File: config.mk
export PLATFORM = asap7
export DESIGN_NAME = bus_arbiter_reg
export DESIGN_NICKNAME = d
export VERILOG_FILES = /design/src/rtl/bus_arbiter_reg.sv
export SDC_FILE = /design/constraint.sdc
export NUM_CORES = 1
export LEC_CHECK = 0
export ABC_CLOCK_PERIOD_IN_PS = 580
export CORE_ASPECT_RATIO = 0.8
export CORE_MARGIN = 1
export CORE_UTILIZATION = 35
export CORNER = TC
export CTS_CLUSTER_DIAMETER = 50
export DETAILED_ROUTE_END_ITERATION = 6
export DONT_BUFFER_PORTS = 1
export SLEW_MARGIN = 40
export SYNTH_ARGS = -nofsm -noshare
export SYNTH_HDL_FRONTEND = slang
export SYNTH_SLANG_ARGS = --single-unit
File: constraint.sdc
# times in ps, capacitances in fF
create_clock -name clk_i -period 580 [get_ports clk_i]
set_input_delay 58 -clock clk_i [delete_from_list [all_inputs] [get_ports clk_i]]
set_output_delay 58 -clock clk_i [all_outputs]
set_load 5 [all_outputs]
File: src/rtl/bus_arbiter_reg.sv
`default_nettype none
// +----------------------------------------------------------------------------+
// | Module   : bus_arbiter_reg                                                 |
// | Purpose  : Registered fixed-priority N-source bus with sticky conflict     |
// |            status and a saturating transfer counter. Optional conflict     |
// |            trap FSM is enabled by defining BUS_CONFLICT_TRAP_EN.           |
// | Revision : 1.0                                                             |
// +----------------------------------------------------------------------------+
module bus_arbiter_reg #(
  parameter  int N_SRC     = 5,
  parameter  int DATA_W    = 8,
  parameter  int ADDR_W    = 4,
  parameter  int CNT_W     = 16,
  parameter  int IDLE_HOLD = 0,
  localparam int SRC_IDX_W = (N_SRC <= 2) ? 1 : $clog2(N_SRC)
) (
  input  logic                      clk_i,
  input  logic                      rst_n_i,
  input  logic [N_SRC*DATA_W-1:0]   src_data_i,
  input  logic [N_SRC-1:0]          src_en_i,
  input  logic                      conflict_clr_i,
  input  logic                      cnt_clr_i,
  output logic [DATA_W-1:0]         bus_o,
  output logic [ADDR_W-1:0]         mar_o,
  output logic                      bus_valid_o,
  output logic [SRC_IDX_W-1:0]      bus_src_o,
  output logic                      conflict_o,
  output logic [N_SRC-1:0]          conflict_mask_o,
  output logic [CNT_W-1:0]          xfer_cnt_o
);

  logic [DATA_W-1:0]    r_bus;
  logic                 r_valid;
  logic [SRC_IDX_W-1:0] r_src;
  logic                 r_conflict;
  logic [N_SRC-1:0]     r_mask;
  logic [CNT_W-1:0]     r_cnt;

  logic [SRC_IDX_W-1:0] w_win_idx;
  logic [DATA_W-1:0]    w_win_data;
  logic                 w_any;
  logic                 w_multi;
  logic                 w_arb_en;
  logic                 w_grant;

  // Scan from the top down so the lowest-index requester is the last writer.
  always_comb begin
    w_win_idx  = '0;
    w_win_data = '0;
    for (int k = N_SRC - 1; k >= 0; k--) begin
      if (src_en_i[k]) begin
        w_win_idx  = SRC_IDX_W'(k);
        w_win_data = src_data_i[k*DATA_W +: DATA_W];
      end
    end
  end

  assign w_any   = |src_en_i;
  // More than one bit set iff clearing the lowest set bit leaves something.
  assign w_multi = |(src_en_i & (src_en_i - N_SRC'(1)));

`ifdef BUS_CONFLICT_TRAP_EN
  typedef enum logic [0:0] {
    RUN  = 1'b0,
    TRAP = 1'b1
  } state_t;

  state_t r_state;

  // A clean clear releases the trap and lets this edge's grant through.
  assign w_arb_en = (r_state == RUN) || (conflict_clr_i && !w_multi);
`else
  assign w_arb_en = 1'b1;
`endif

  assign w_grant = w_arb_en && w_any;

  always_ff @(posedge clk_i or negedge rst_n_i) begin
    if (!rst_n_i) begin
      r_bus      <= '0;
      r_valid    <= 1'b0;
      r_src      <= '0;
      r_conflict <= 1'b0;
      r_mask     <= '0;
      r_cnt      <= '0;
`ifdef BUS_CONFLICT_TRAP_EN
      r_state    <= RUN;
`endif
    end else begin
      if (w_grant) begin
        r_bus   <= w_win_data;
        r_valid <= 1'b1;
        r_src   <= w_win_idx;
      end else begin
        r_valid <= 1'b0;
        if (w_arb_en && (IDLE_HOLD == 0)) begin
          r_bus <= '0;
        end
      end

      if (cnt_clr_i) begin
        r_cnt <= w_grant ? CNT_W'(1) : '0;
      end else if (w_grant && !(&r_cnt)) begin
        r_cnt <= r_cnt + CNT_W'(1);
      end

      // Set beats clear: a colliding clear restarts the mask from this cycle.
      if (w_multi) begin
        r_conflict <= 1'b1;
        r_mask     <= conflict_clr_i ? src_en_i : (r_mask | src_en_i);
      end else if (conflict_clr_i) begin
        r_conflict <= 1'b0;
        r_mask     <= '0;
      end

`ifdef BUS_CONFLICT_TRAP_EN
      case (r_state)
        RUN:     if (w_multi) r_state <= TRAP;
        TRAP:    if (conflict_clr_i && !w_multi) r_state <= RUN;
        default: r_state <= RUN;
      endcase
`endif
    end
  end

  assign bus_o           = r_bus;
  assign mar_o           = r_bus[ADDR_W-1:0];
  assign bus_valid_o     = r_valid;
  assign bus_src_o       = r_src;
  assign conflict_o      = r_conflict;
  assign conflict_mask_o = r_mask;
  assign xfer_cnt_o      = r_cnt;

endmodule
`default_nettype wire

==> results of run 1 <==
[cell type report]
type / instances / area, um^2
Clock buffer: 7 / 0.510
Fill cell: 423 / 47.2
Inverter: 41 / 1.79
Multi-Input combinational cell: 114 / 12.5
Sequential cell: 34 / 12.9
Tap cell: 58 / 1.69
Tie cell: 34 / 1.49
Timing Repair Buffer: 2 / 0.146
[cell families after synthesis]
logic type,Yosys count,share of synthesized area [%]
other,1,0.154
AND/OR/NAND/NOR,53,18.4
XOR/XNOR,4,2.26
flip-flops,34,45.4
AO/OA/AOI/OAI,57,23.3
buffers and inverters,54,10.4
[worst max-delay path, cell delays in order (launching register included)]
cell	delay (ps)
DFFASRHQNx1	88
OR5x1	54
OR5x1	72
OAI21x1	50
OR3x1	33
AND3x1	26
[sequential cells by signal (all words and copies together), names as in the netlist]
name             flops
bus_o                8
xfer_cnt_o          16
conflict_mask_o      5
bus_valid_o          1
bus_src_o            3
conflict_o           1
[cell usage after synthesis, drive strengths merged]
cell / n / area [um^2]
OAI21: 6 / 0.700
NAND2: 2 / 0.175
OR4: 3 / 0.335
OA211: 6 / 0.700
OA222: 4 / 0.700
NOR3: 3 / 0.481
INV: 41 / 1.79
AO22: 6 / 0.787
XNOR2: 4 / 0.642
OR5: 3 / 0.350
NAND3: 2 / 0.321
AND4: 3 / 0.306
AND3: 10 / 0.875
BUF: 13 / 1.17
AND2: 12 / 1.05
DFFASRHQN: 34 / 12.9
OA21: 6 / 0.612
TIEHI: 1 / 0.0437
NOR2: 5 / 0.437
AOI21: 2 / 0.233
OR2: 3 / 0.262
OR3: 7 / 0.612
AO221: 9 / 1.31
AO21: 18 / 1.57
[worst min-delay path by stage]
stage	depth (start not counted)	slack [ps]	startpoint	end
2_1_floorplan	0	37	rst_n_i	bus_o[0]
3_3_place_gp	0	37	rst_n_i	xfer_cnt_o[12]
3_5_place_dp	0	37	rst_n_i	xfer_cnt_o[12]
4_1_cts	1	4	src_en_i[0]	conflict_mask_o[0]
5_1_grt	1	2	src_en_i[4]	conflict_mask_o[4]
6_report	1	6	src_en_i[4]	conflict_mask_o[4]
[stage by stage]
step	area (um^2)	hold WS (ps)	std cells	setup WS [ps]	util, %
after floorplan	29.8	36.8	236	263	-
after global placement	30.3	37.5	281	251	38.8
after detailed placement	30.3	37.5	281	242	38.8
after CTS	31.0	3.87	290	238	39.6
after global routing	31.0	1.80	290	228	39.6
final	31.0	6.12	290	238	39.6
[per-layer routing]
metal / wire length [um] / share of wire [%] / vias to the layer above
M2: 243 / 39 / 1077
M6: 0 / 0 / 0
M4: 56 / 9.0 / 74
M1: - / - / 718
M7: 0 / 0 / -
M3: 246 / 39 / 172
M5: 78 / 13 / 0
[report_power, final]
group / switching [mW] / leakage (nW) / total [mW] / internal [mW]
combinational: 0.0180 / 12.2 / 0.0265 / 0.00852
clock: 0.0215 / 0.477 / 0.0337 / 0.0122
sequential: 0.00207 / 5.60 / 0.0548 / 0.0527
==> run metrics, run 1 <==
Fin Setup TNS=0 ps; starting density of the core=36.3%; total power=~0.11 mW; Worst-Skew Late Latency=about 50 ps; Via Count=a little over 2000; M3 GRT Util=between 10% and 20%; first-pass GRT wire length=939 um; Post-Syn Area=28.4 um^2; min cycle time layout=~340 ps; area added between synthesis and finish=9.25%; clock-pin slew on the worst setup and hold paths=30 ps; RSZ-0062 raised after global routing=false; Die H=10.1 um; M2 usage=between 10% and 20%; largest net degree at the start of global routing=35; layout cell share with drive strength beyond 1=between 10% and 20%; GR Util All Layers=approximately 6.1%; I/O Pins=87; Slew Limit Fails=0; fin crit share=between 50% and 60%; H-tree depth=2; Gates resized, CTS repair=0; CTS tree=done; drt first pass iters=4; 1st-iter DRT viols=71; worst hold-check path type=input pin to flip-flop; Routed WL=624 um; vias in the first global route=roughly 1900; vias per cell=just over 7; critical path class=flip-flop to flip-flop; CP Data Required Time=613 ps; Synth cell types=26; Setup Viol. Count Final=0; core area=about 78 um^2; R2R setup slack=about 240 ps; Power per Cell Area=roughly 3700 mW/mm^2; Yosys warnings=1; wire per inst=about 2.2 um; status=complete, no violations; M4 Track Usage GR=roughly 2.2%; hold buffer count at cts=2; Avg Cell Area, Syn=0.140 um^2; crit path DAT=roughly 370 ps; most frequent cells in the layout=INVx1, DFFASRHQNx1, TIEHIx1; clk buf depth=2; synthesized flop and latch total=34; total CTS buffers=5; max cap viols=0; # diodes=0; Die Span X=approximately 12 um; Max VDD drop=0.000769 V; Max Fanout on Critical Path=8; FMAX=just under 3000 MHz; FF-to-FF Start=xfer_cnt_o[9]; Critical Path End Type=flip-flop; final count of hold timing violations=0; Worst Tran Pin Value=approximately 150 ps; PortBufs=0; critical path endpoint=xfer_cnt_o[14]; GRT Residual Overflow=0; Layout Skew=around 4.4 ps; R2R depth=5; Setup Buffers After CTS=0; Nets=around 280; most common cell after layout, fill and taps aside=INVx1; clk sink count=34; GR peak layer=M2; reg2reg end=xfer_cnt_o[14]; clk root buf=BUFx2; DPL Wire Length=490 um; row count=29; sequential area share after synthesis=a little under half; Mapped Cells=approximately 200; Final ANT Viol Nets=0; Leakage=18.3 nW; routability cong.=0.573; die area=approximately 120 um^2; Worst Setup SP=xfer_cnt_o[9]; Critical Path Source Type=flip-flop; Slew headroom=a little over half; drc violations=0
Power figures use the tool's default switching activity.
==> run 2: changes to the inputs <==
--- a/config.mk
+++ b/config.mk
@@ -5,7 +5,8 @@
 export SDC_FILE = /design/constraint.sdc
 export NUM_CORES = 1
 export LEC_CHECK = 0
-export ABC_CLOCK_PERIOD_IN_PS = 580
+export ABC_AREA = 1
+export ABC_CLOCK_PERIOD_IN_PS = 280
 export CORE_ASPECT_RATIO = 0.8
 export CORE_MARGIN = 1
 export CORE_UTILIZATION = 35
==> constraint.sdc (replaced) <==
# times in ps, capacitances in fF
create_clock -name clk_i -period 280 [get_ports clk_i]
set_input_delay 28 -clock clk_i [delete_from_list [all_inputs] [get_ports clk_i]]
set_output_delay 28 -clock clk_i [all_outputs]
set_load 5 [all_outputs]
==> run metrics, run 2 <==
1st-iter DRT viols=78 (was 71); row count=32 (was 29); Worst Tran Pin Value=153 ps (was 154 ps); Min-Delay Startpoint=conflict_clr_i (was src_en_i[4]); Async SR Flop Fraction=100% (unchanged); fin crit share=96.0% (was 59.0%); Avg Cell Area, Syn=0.128 um^2 (was 0.140 um^2); Routed WL=812 um (was 624 um); Die H=10.9 um (was 10.1 um); total power=0.295 mW (was 0.115 mW); DPL Wire Length=608 um (was 490 um); synth cell count leaders=INVx1, NAND2x1, DFFASRHQNx1 (was INVx1, DFFASRHQNx1, AO21x1); clk root buf=BUFx4 (was BUFx2); Fin Setup TNS=0 ps (unchanged); Hold WS=3.74 ps (was 6.12 ps); crit path DAT=307 ps (was 375 ps); Area contributors post-synth=DFFASRHQNx1, NAND2x1, INVx1, NOR2x1, AOI21x1 (was DFFASRHQNx1, INVx1, AO21x1, AO221x1, AND2x2); FF-to-FF Start=xfer_cnt_o[1] (was xfer_cnt_o[9]); starting density of the core=36.3% (about the same); wire per inst=1.92 um (was 2.15 um); R2R setup slack=11 ps (was 238 ps); I/O Pins=87 (unchanged); Via Count=2608 (was 2041); total CTS buffers=5 (unchanged); drt first pass iters=4 (unchanged); ys flop type=DFFASRHQNx1 (unchanged); critical path class=flip-flop to flip-flop (unchanged); core area=95.6 um^2 (was 78.2 um^2); GR Util All Layers=6.94% (was 6.15%); Final ANT Viol Nets=0 (unchanged); drc violations=0 (unchanged); most frequent cells in the layout=INVx1, BUFx2, NAND2x1 (was INVx1, DFFASRHQNx1, TIEHIx1); Seq pwr share=39.3% (was 47.6%); DP Cell Count=376 (was 281); GRT Residual Overflow=0 (unchanged); Hold EP=conflict_o (was conflict_mask_o[4]); Setup Viol. Count Final=0 (unchanged); Max VDD drop=0.00222 V (was 0.000769 V); Post-Syn Area=34.8 um^2 (was 28.4 um^2); xor/xnor share of the synthesized area=2.31% (was 2.26%); post-synthesis simple-gate area fraction=27.3% (was 18.4%); RSZ-0062 raised after global routing=false (unchanged); most common cell after layout, fill and taps aside=INVx1 (unchanged); sequential area share after synthesis=37.1% (was 45.4%); max reg flops=16 (unchanged); min cycle time layout=269 ps (was 342 ps); Gates resized, CTS repair=0 (unchanged); Yosys warnings=1 (unchanged); Max Fanout on Critical Path=5 (was 8); reported net switching power=0.116 mW (was 0.0416 mW); # diodes=0 (unchanged); status=complete, no violations (unchanged); clock-pin slew on the worst setup and hold paths=24 ps (was 30 ps); Yosys top cell area share=37.1% (was 45.4%); reg2reg end=xfer_cnt_o[8] (was xfer_cnt_o[14]); Mapped Cells=271 (was 203); Critical Path End Type=flip-flop (unchanged); first-pass GRT wire length=1270 um (was 939 um); Hold Crit Depth=3 (was 1); final count of hold timing violations=0 (unchanged); largest net degree at the start of global routing=35 (unchanged); Final Util=44.3% (was 39.6%); Critical Path Source Type=flip-flop (unchanged); H-tree depth=2 (unchanged); Worst-Skew Late Latency=56 ps (was 51 ps); P_int=0.179 mW (was 0.0734 mW); R2R depth=7 (was 5); clock group share of total power=31.6% (was 29.3%); worst hold-check path type=input pin to flip-flop (unchanged); switch share=39.2% (was 36.1%); Nets=408 (was 281); clk buf depth=2 (unchanged); vias in the first global route=2537 (was 1906); fillers=535 (was 423); part of the power in combinational logic=29.1% (was 23.1%); area added between synthesis and finish=21.9% (was 9.25%); vias per cell=6.15 (was 7.04); clk sink count=34 (unchanged); Leakage=30.1 nW (was 18.3 nW); PortBufs=0 (unchanged); Synth cell types=27 (was 26); Layout Skew=2.97 ps (was 4.41 ps); synthesized flop and latch total=34 (unchanged); Slew headroom=52.1% (was 52.0%); post-route insts no fill=424 (was 290); layout cell share with drive strength beyond 1=27.5% (was 19.8%); adder-cell share of the synthesized area=0% (unchanged); area leader, netlist=DFFASRHQNx1 (unchanged); FMAX=3720 MHz (was 2920 MHz); max cap viols=0 (unchanged); Slew Limit Fails=0 (unchanged); die area=143 um^2 (was 121 um^2); count leader, synth=INVx1 (unchanged); complex-gate fraction of the synthesized area=21.8% (was 23.3%); largest family of logic cells by synthesized area=simple AND/OR/NAND/NOR gates (was compound AO/OA/AOI/OAI gates); routability cong.=0.543 (was 0.573); Power per Cell Area=6960 mW/mm^2 (was 3710 mW/mm^2); Die Span X=13.1 um (was 12.1 um); CTS tree=done (unchanged); CP Data Required Time=318 ps (was 613 ps)
## run 2: metal layers
layer	part of all wire, %	up-vias	routed length, um	GRT usage, %
M7	0	-	0	0
M6	0	0	0	0
M5	7.9	0	64	3.08
M4	9.1	64	74	2.48
M3	43	163	348	12.4
M2	40	1386	324	16.2
M1	-	995	-	-
## run 2: logic make-up after synthesis
logic type      Yosys count
flops                    34
other cells               1
xor+xnor                  5
compound gates           66
buf+inv                  70
simple gates             95
## run 2: what timing repair did
item	in CTS	in global routing
endpoints found under the hold margin	65	0
hold buffers	38	0
endpoints found under the setup margin	0	11
setup buffers	0	2
## run 2: worst max path at each step
stage | start | to | slack [ps] | cells past startpoint
after detailed placement | xfer_cnt_o[1] | xfer_cnt_o[9] | 10 | 7
final | xfer_cnt_o[1] | xfer_cnt_o[8] | 11 | 7
after global placement | xfer_cnt_o[8] | xfer_cnt_o[9] | 12 | 7
after CTS | xfer_cnt_o[1] | xfer_cnt_o[10] | 8 | 7
after global routing | xfer_cnt_o[1] | xfer_cnt_o[8] | 0.1 | 7
after floorplan | xfer_cnt_o[3] | xfer_cnt_o[14] | -9 | 7
## run 2: area by class of cell
class / instances / area (um^2) / share of cell area (%)
timing repair buffer: 62 / 4.99 / 11.8
clock inverter: 3 / 0.248 / 0.585
sequential: 34 / 12.9 / 30.4
inverter: 56 / 2.51 / 5.92
multi-input combinational: 166 / 17.9 / 42.2
tap: 64 / 1.87 / 4.40
clock buffer: 5 / 0.510 / 1.20
tie: 34 / 1.49 / 3.51
## run 2: worst max-delay path: stages (launching register included)
cell and delay [ps]:
DFFASRHQNx1 71, NOR2x2 24, NAND2x2 28, NOR2x2 18
AOI21x1 35, BUFx3 37, NOR3x1 16, AOI21x1 19
## run 2: through the flow
step | setup WS, ps | area, um^2
after floorplan | -8.56 | 36.2
after global placement | 11.6 | 38.6
after detailed placement | 10.3 | 38.6
after CTS | 7.95 | 42.1
after global routing | 0.122 | 42.4
final | 11.2 | 42.4
## run 2: power groups by stage
stage | clock [mW] | sequential (mW) | combinational [mW]
after global routing | 0.0989 | 0.116 | 0.0904
after CTS | 0.0957 | 0.116 | 0.0860
after floorplan | 0 | 0.120 | 0.0637
after detailed placement | 0 | 0.119 | 0.0670
final | 0.0930 | 0.116 | 0.0859
after global placement | 0 | 0.119 | 0.0667
==> run 3: changes to the inputs <==
--- a/config.mk
+++ b/config.mk
@@ -5,7 +5,6 @@
 export SDC_FILE = /design/constraint.sdc
 export NUM_CORES = 1
 export LEC_CHECK = 0
-export ABC_AREA = 1
 export ABC_CLOCK_PERIOD_IN_PS = 280
 export CORE_ASPECT_RATIO = 0.8
 export CORE_MARGIN = 1
@@ -14,7 +13,7 @@
 export CTS_CLUSTER_DIAMETER = 50
 export DETAILED_ROUTE_END_ITERATION = 6
 export DONT_BUFFER_PORTS = 1
-export SLEW_MARGIN = 40
+export SETUP_SLACK_MARGIN = 2.0
 export SYNTH_ARGS = -nofsm -noshare
 export SYNTH_HDL_FRONTEND = slang
 export SYNTH_SLANG_ARGS = --single-unit
==> run metrics, run 3 (synthesized netlist as in run 1, its figures left out) <==
FF-to-FF Start=xfer_cnt_o[12] (was xfer_cnt_o[1]); layout cell share with drive strength beyond 1=36.4% (was 27.5%); Max Fanout on Critical Path=6 (was 5); Critical Path Source Type=flip-flop (unchanged); Hold WS=-38.1 ps (was 3.74 ps); first-pass GRT wire length=1010 um (was 1270 um); CP Data Required Time=314 ps (was 318 ps); pre-CTS setup slack=-6.75 ps (was 10.3 ps); R2R depth=6 (was 7); Final ANT Viol Nets=0 (unchanged); 1st-iter DRT viols=74 (was 78); CTS tree=done (unchanged); wire per inst=1.88 um (was 1.92 um); clk root buf=BUFx2 (was BUFx4); core area=78.2 um^2 (was 95.6 um^2); vias in the first global route=2103 (was 2537); Layout Skew=5.00 ps (was 2.97 ps); Leakage=26.2 nW (was 30.1 nW); Slew Limit Fails=0 (unchanged); most frequent cells in the layout=INVx1, BUFx2, DFFASRHQNx1, TIEHIx1, BUFx3 (was INVx1, BUFx2, NAND2x1); drc violations=0 (unchanged); reg2reg end=xfer_cnt_o[4] (was xfer_cnt_o[8]); Final WS setup=-13.2 ps (was 11.2 ps); total CTS buffers=5 (unchanged); starting density of the core=36.3% (about the same); Worst Tran Pin Value=145 ps (was 153 ps); Critical Path End Type=flip-flop (unchanged); Max VDD drop=0.00244 V (was 0.00222 V); Die H=10.1 um (was 10.9 um); final count of hold timing violations=3 (was 0); most numerous cell on the critical path=OR5x1; CP Cell Sequence=OR5x1 -> OR5x1 -> BUFx6f -> OA211x2 -> XNOR2x2 -> AND2x2 (was NOR2x2 -> NAND2x2 -> NOR2x2 -> AOI21x1 -> BUFx3 -> NOR3x1 -> AOI21x1); status=finished with violations (was complete, no violations); RSZ-0062 raised after global routing=true (was false); # diodes=0 (unchanged); most common cell after layout, fill and taps aside=INVx1 (unchanged); largest net degree at the start of global routing=35 (unchanged); min cycle time layout=293 ps (was 269 ps); H-tree depth=2 (unchanged); Final Util=46.1% (was 44.3%); Routed WL=657 um (was 812 um); Worst Setup SP=xfer_cnt_o[12] (was xfer_cnt_o[1]); FMAX=3410 MHz (was 3720 MHz); worst hold-check path type=input pin to flip-flop (unchanged); Crit-path slowest cell=DFFASRHQNx1 (unchanged); R2R setup slack=-13 ps (was 11 ps); routability cong.=0.554 (was 0.543); die area=121 um^2 (was 143 um^2); failing checks=negative hold slack, negative setup slack; max reg flops=16 (unchanged); Nets=339 (was 408); I/O Pins=87 (unchanged); clk sink count=34 (unchanged); drt first pass iters=4 (unchanged); clk buf depth=2 (unchanged); Power per Cell Area=7720 mW/mm^2 (was 6960 mW/mm^2); Via Count=2263 (was 2608); Worst-Skew Late Latency=51 ps (was 56 ps); crit path DAT=327 ps (was 307 ps); area added between synthesis and finish=27.2% (was 21.9%); Setup Viol. Count Final=9 (was 0); critical path endpoint=xfer_cnt_o[4] (was xfer_cnt_o[8]); Die Span X=12.1 um (was 13.1 um); GRT Residual Overflow=0 (unchanged); GR Util All Layers=6.52% (was 6.94%); row count=29 (was 32); critical path class=flip-flop to flip-flop (unchanged); vias per cell=6.48 (was 6.15); PortBufs=0 (unchanged); CP peak stage delay=66 ps (was 71 ps); hold buffer count at cts=34 (was 38); Slew headroom=54.8% (was 52.1%); fin crit share=105% (was 96.0%); clock-pin slew on the worst setup and hold paths=32 ps (was 24 ps); max cap viols=0 (unchanged); DPL Wire Length=505 um (was 608 um)
## run 3: cell count changes in the layout (fill, tap and decap cells not counted), moves of 6 or more
cell	before	now
AOI21x1	17	2
NOR3x1	8	2
NAND2x1	35	2
INVx1	54	41
AND2x2	3	12
AO22x1	0	6
OR3x1	1	7
NOR2x1	27	5
## run 3: cell type report
type | count | area, um^2
timing repair buffer | 60 | 4.81
fill | 415 | 42.1
clock buffer | 8 | 0.816
multi-input combinational | 114 | 12.6
tie | 34 | 1.49
tap | 58 | 1.69
inverter | 41 | 1.79
sequential | 34 | 12.9
## run 3: through the flow
stage,area [um^2],power [mW],setup TNS [ps],std cells
after detailed placement,32.3,0.172,-28.2,303
final,36.1,0.278,-55.7,349
after floorplan,29.8,0.169,-239,236
after global routing,36.1,0.288,-103,349
after CTS,35.9,0.280,-39.4,348
after global placement,32.3,0.172,-16.4,303
## run 3: metal layers
layer  wire (um)  GRT usage [%]  up-vias
M1             -              -      834
M4            59           2.28       81
M7             0              0        -
M6             0              0        0
M5            80           4.25        2
M3           277           11.4      175
M2           239           14.4     1171
## run 3: worst min path at each step
stage          startpoint              to  slack (ps)  cells past startpoint
2_1_floorplan     rst_n_i        bus_o[0]           7                      0
3_3_place_gp      rst_n_i  xfer_cnt_o[12]           8                      0
5_1_grt         cnt_clr_i  xfer_cnt_o[15]         -42                      1
6_report        cnt_clr_i  xfer_cnt_o[15]         -38                      1
4_1_cts         cnt_clr_i  xfer_cnt_o[15]         -39                      1
3_5_place_dp      rst_n_i  xfer_cnt_o[13]           8                      0
## run 3: worst max-delay path, delay by kind of cell, from the launching register on
family | cells | cell delay [ps]
AO/OA/AOI/OAI | 1 | 35
XOR/XNOR | 1 | 30
AND/OR/NAND/NOR | 3 | 119
buffers and inverters | 1 | 24
flip-flops | 1 | 66
## run 3: what timing repair did
action	4_1_cts	5_1_grt
pin swaps	6	0
endpoints found under the setup margin	12	14
setup buffers	3	1
hold endpoints to repair	54	3
resized for setup	0	1
## run 3: where the power goes
| part | switching, mW | internal (mW) | leakage, nW | total (mW) |
|---|---|---|---|---|
| logic | 0.0436 | 0.0284 | 19.6 | 0.0720 |
| registers | 0.00278 | 0.109 | 5.60 | 0.112 |
| clock network | 0.0461 | 0.0484 | 0.955 | 0.0945 |
| total | 0.0924 | 0.186 | 26.2 | 0.278 |
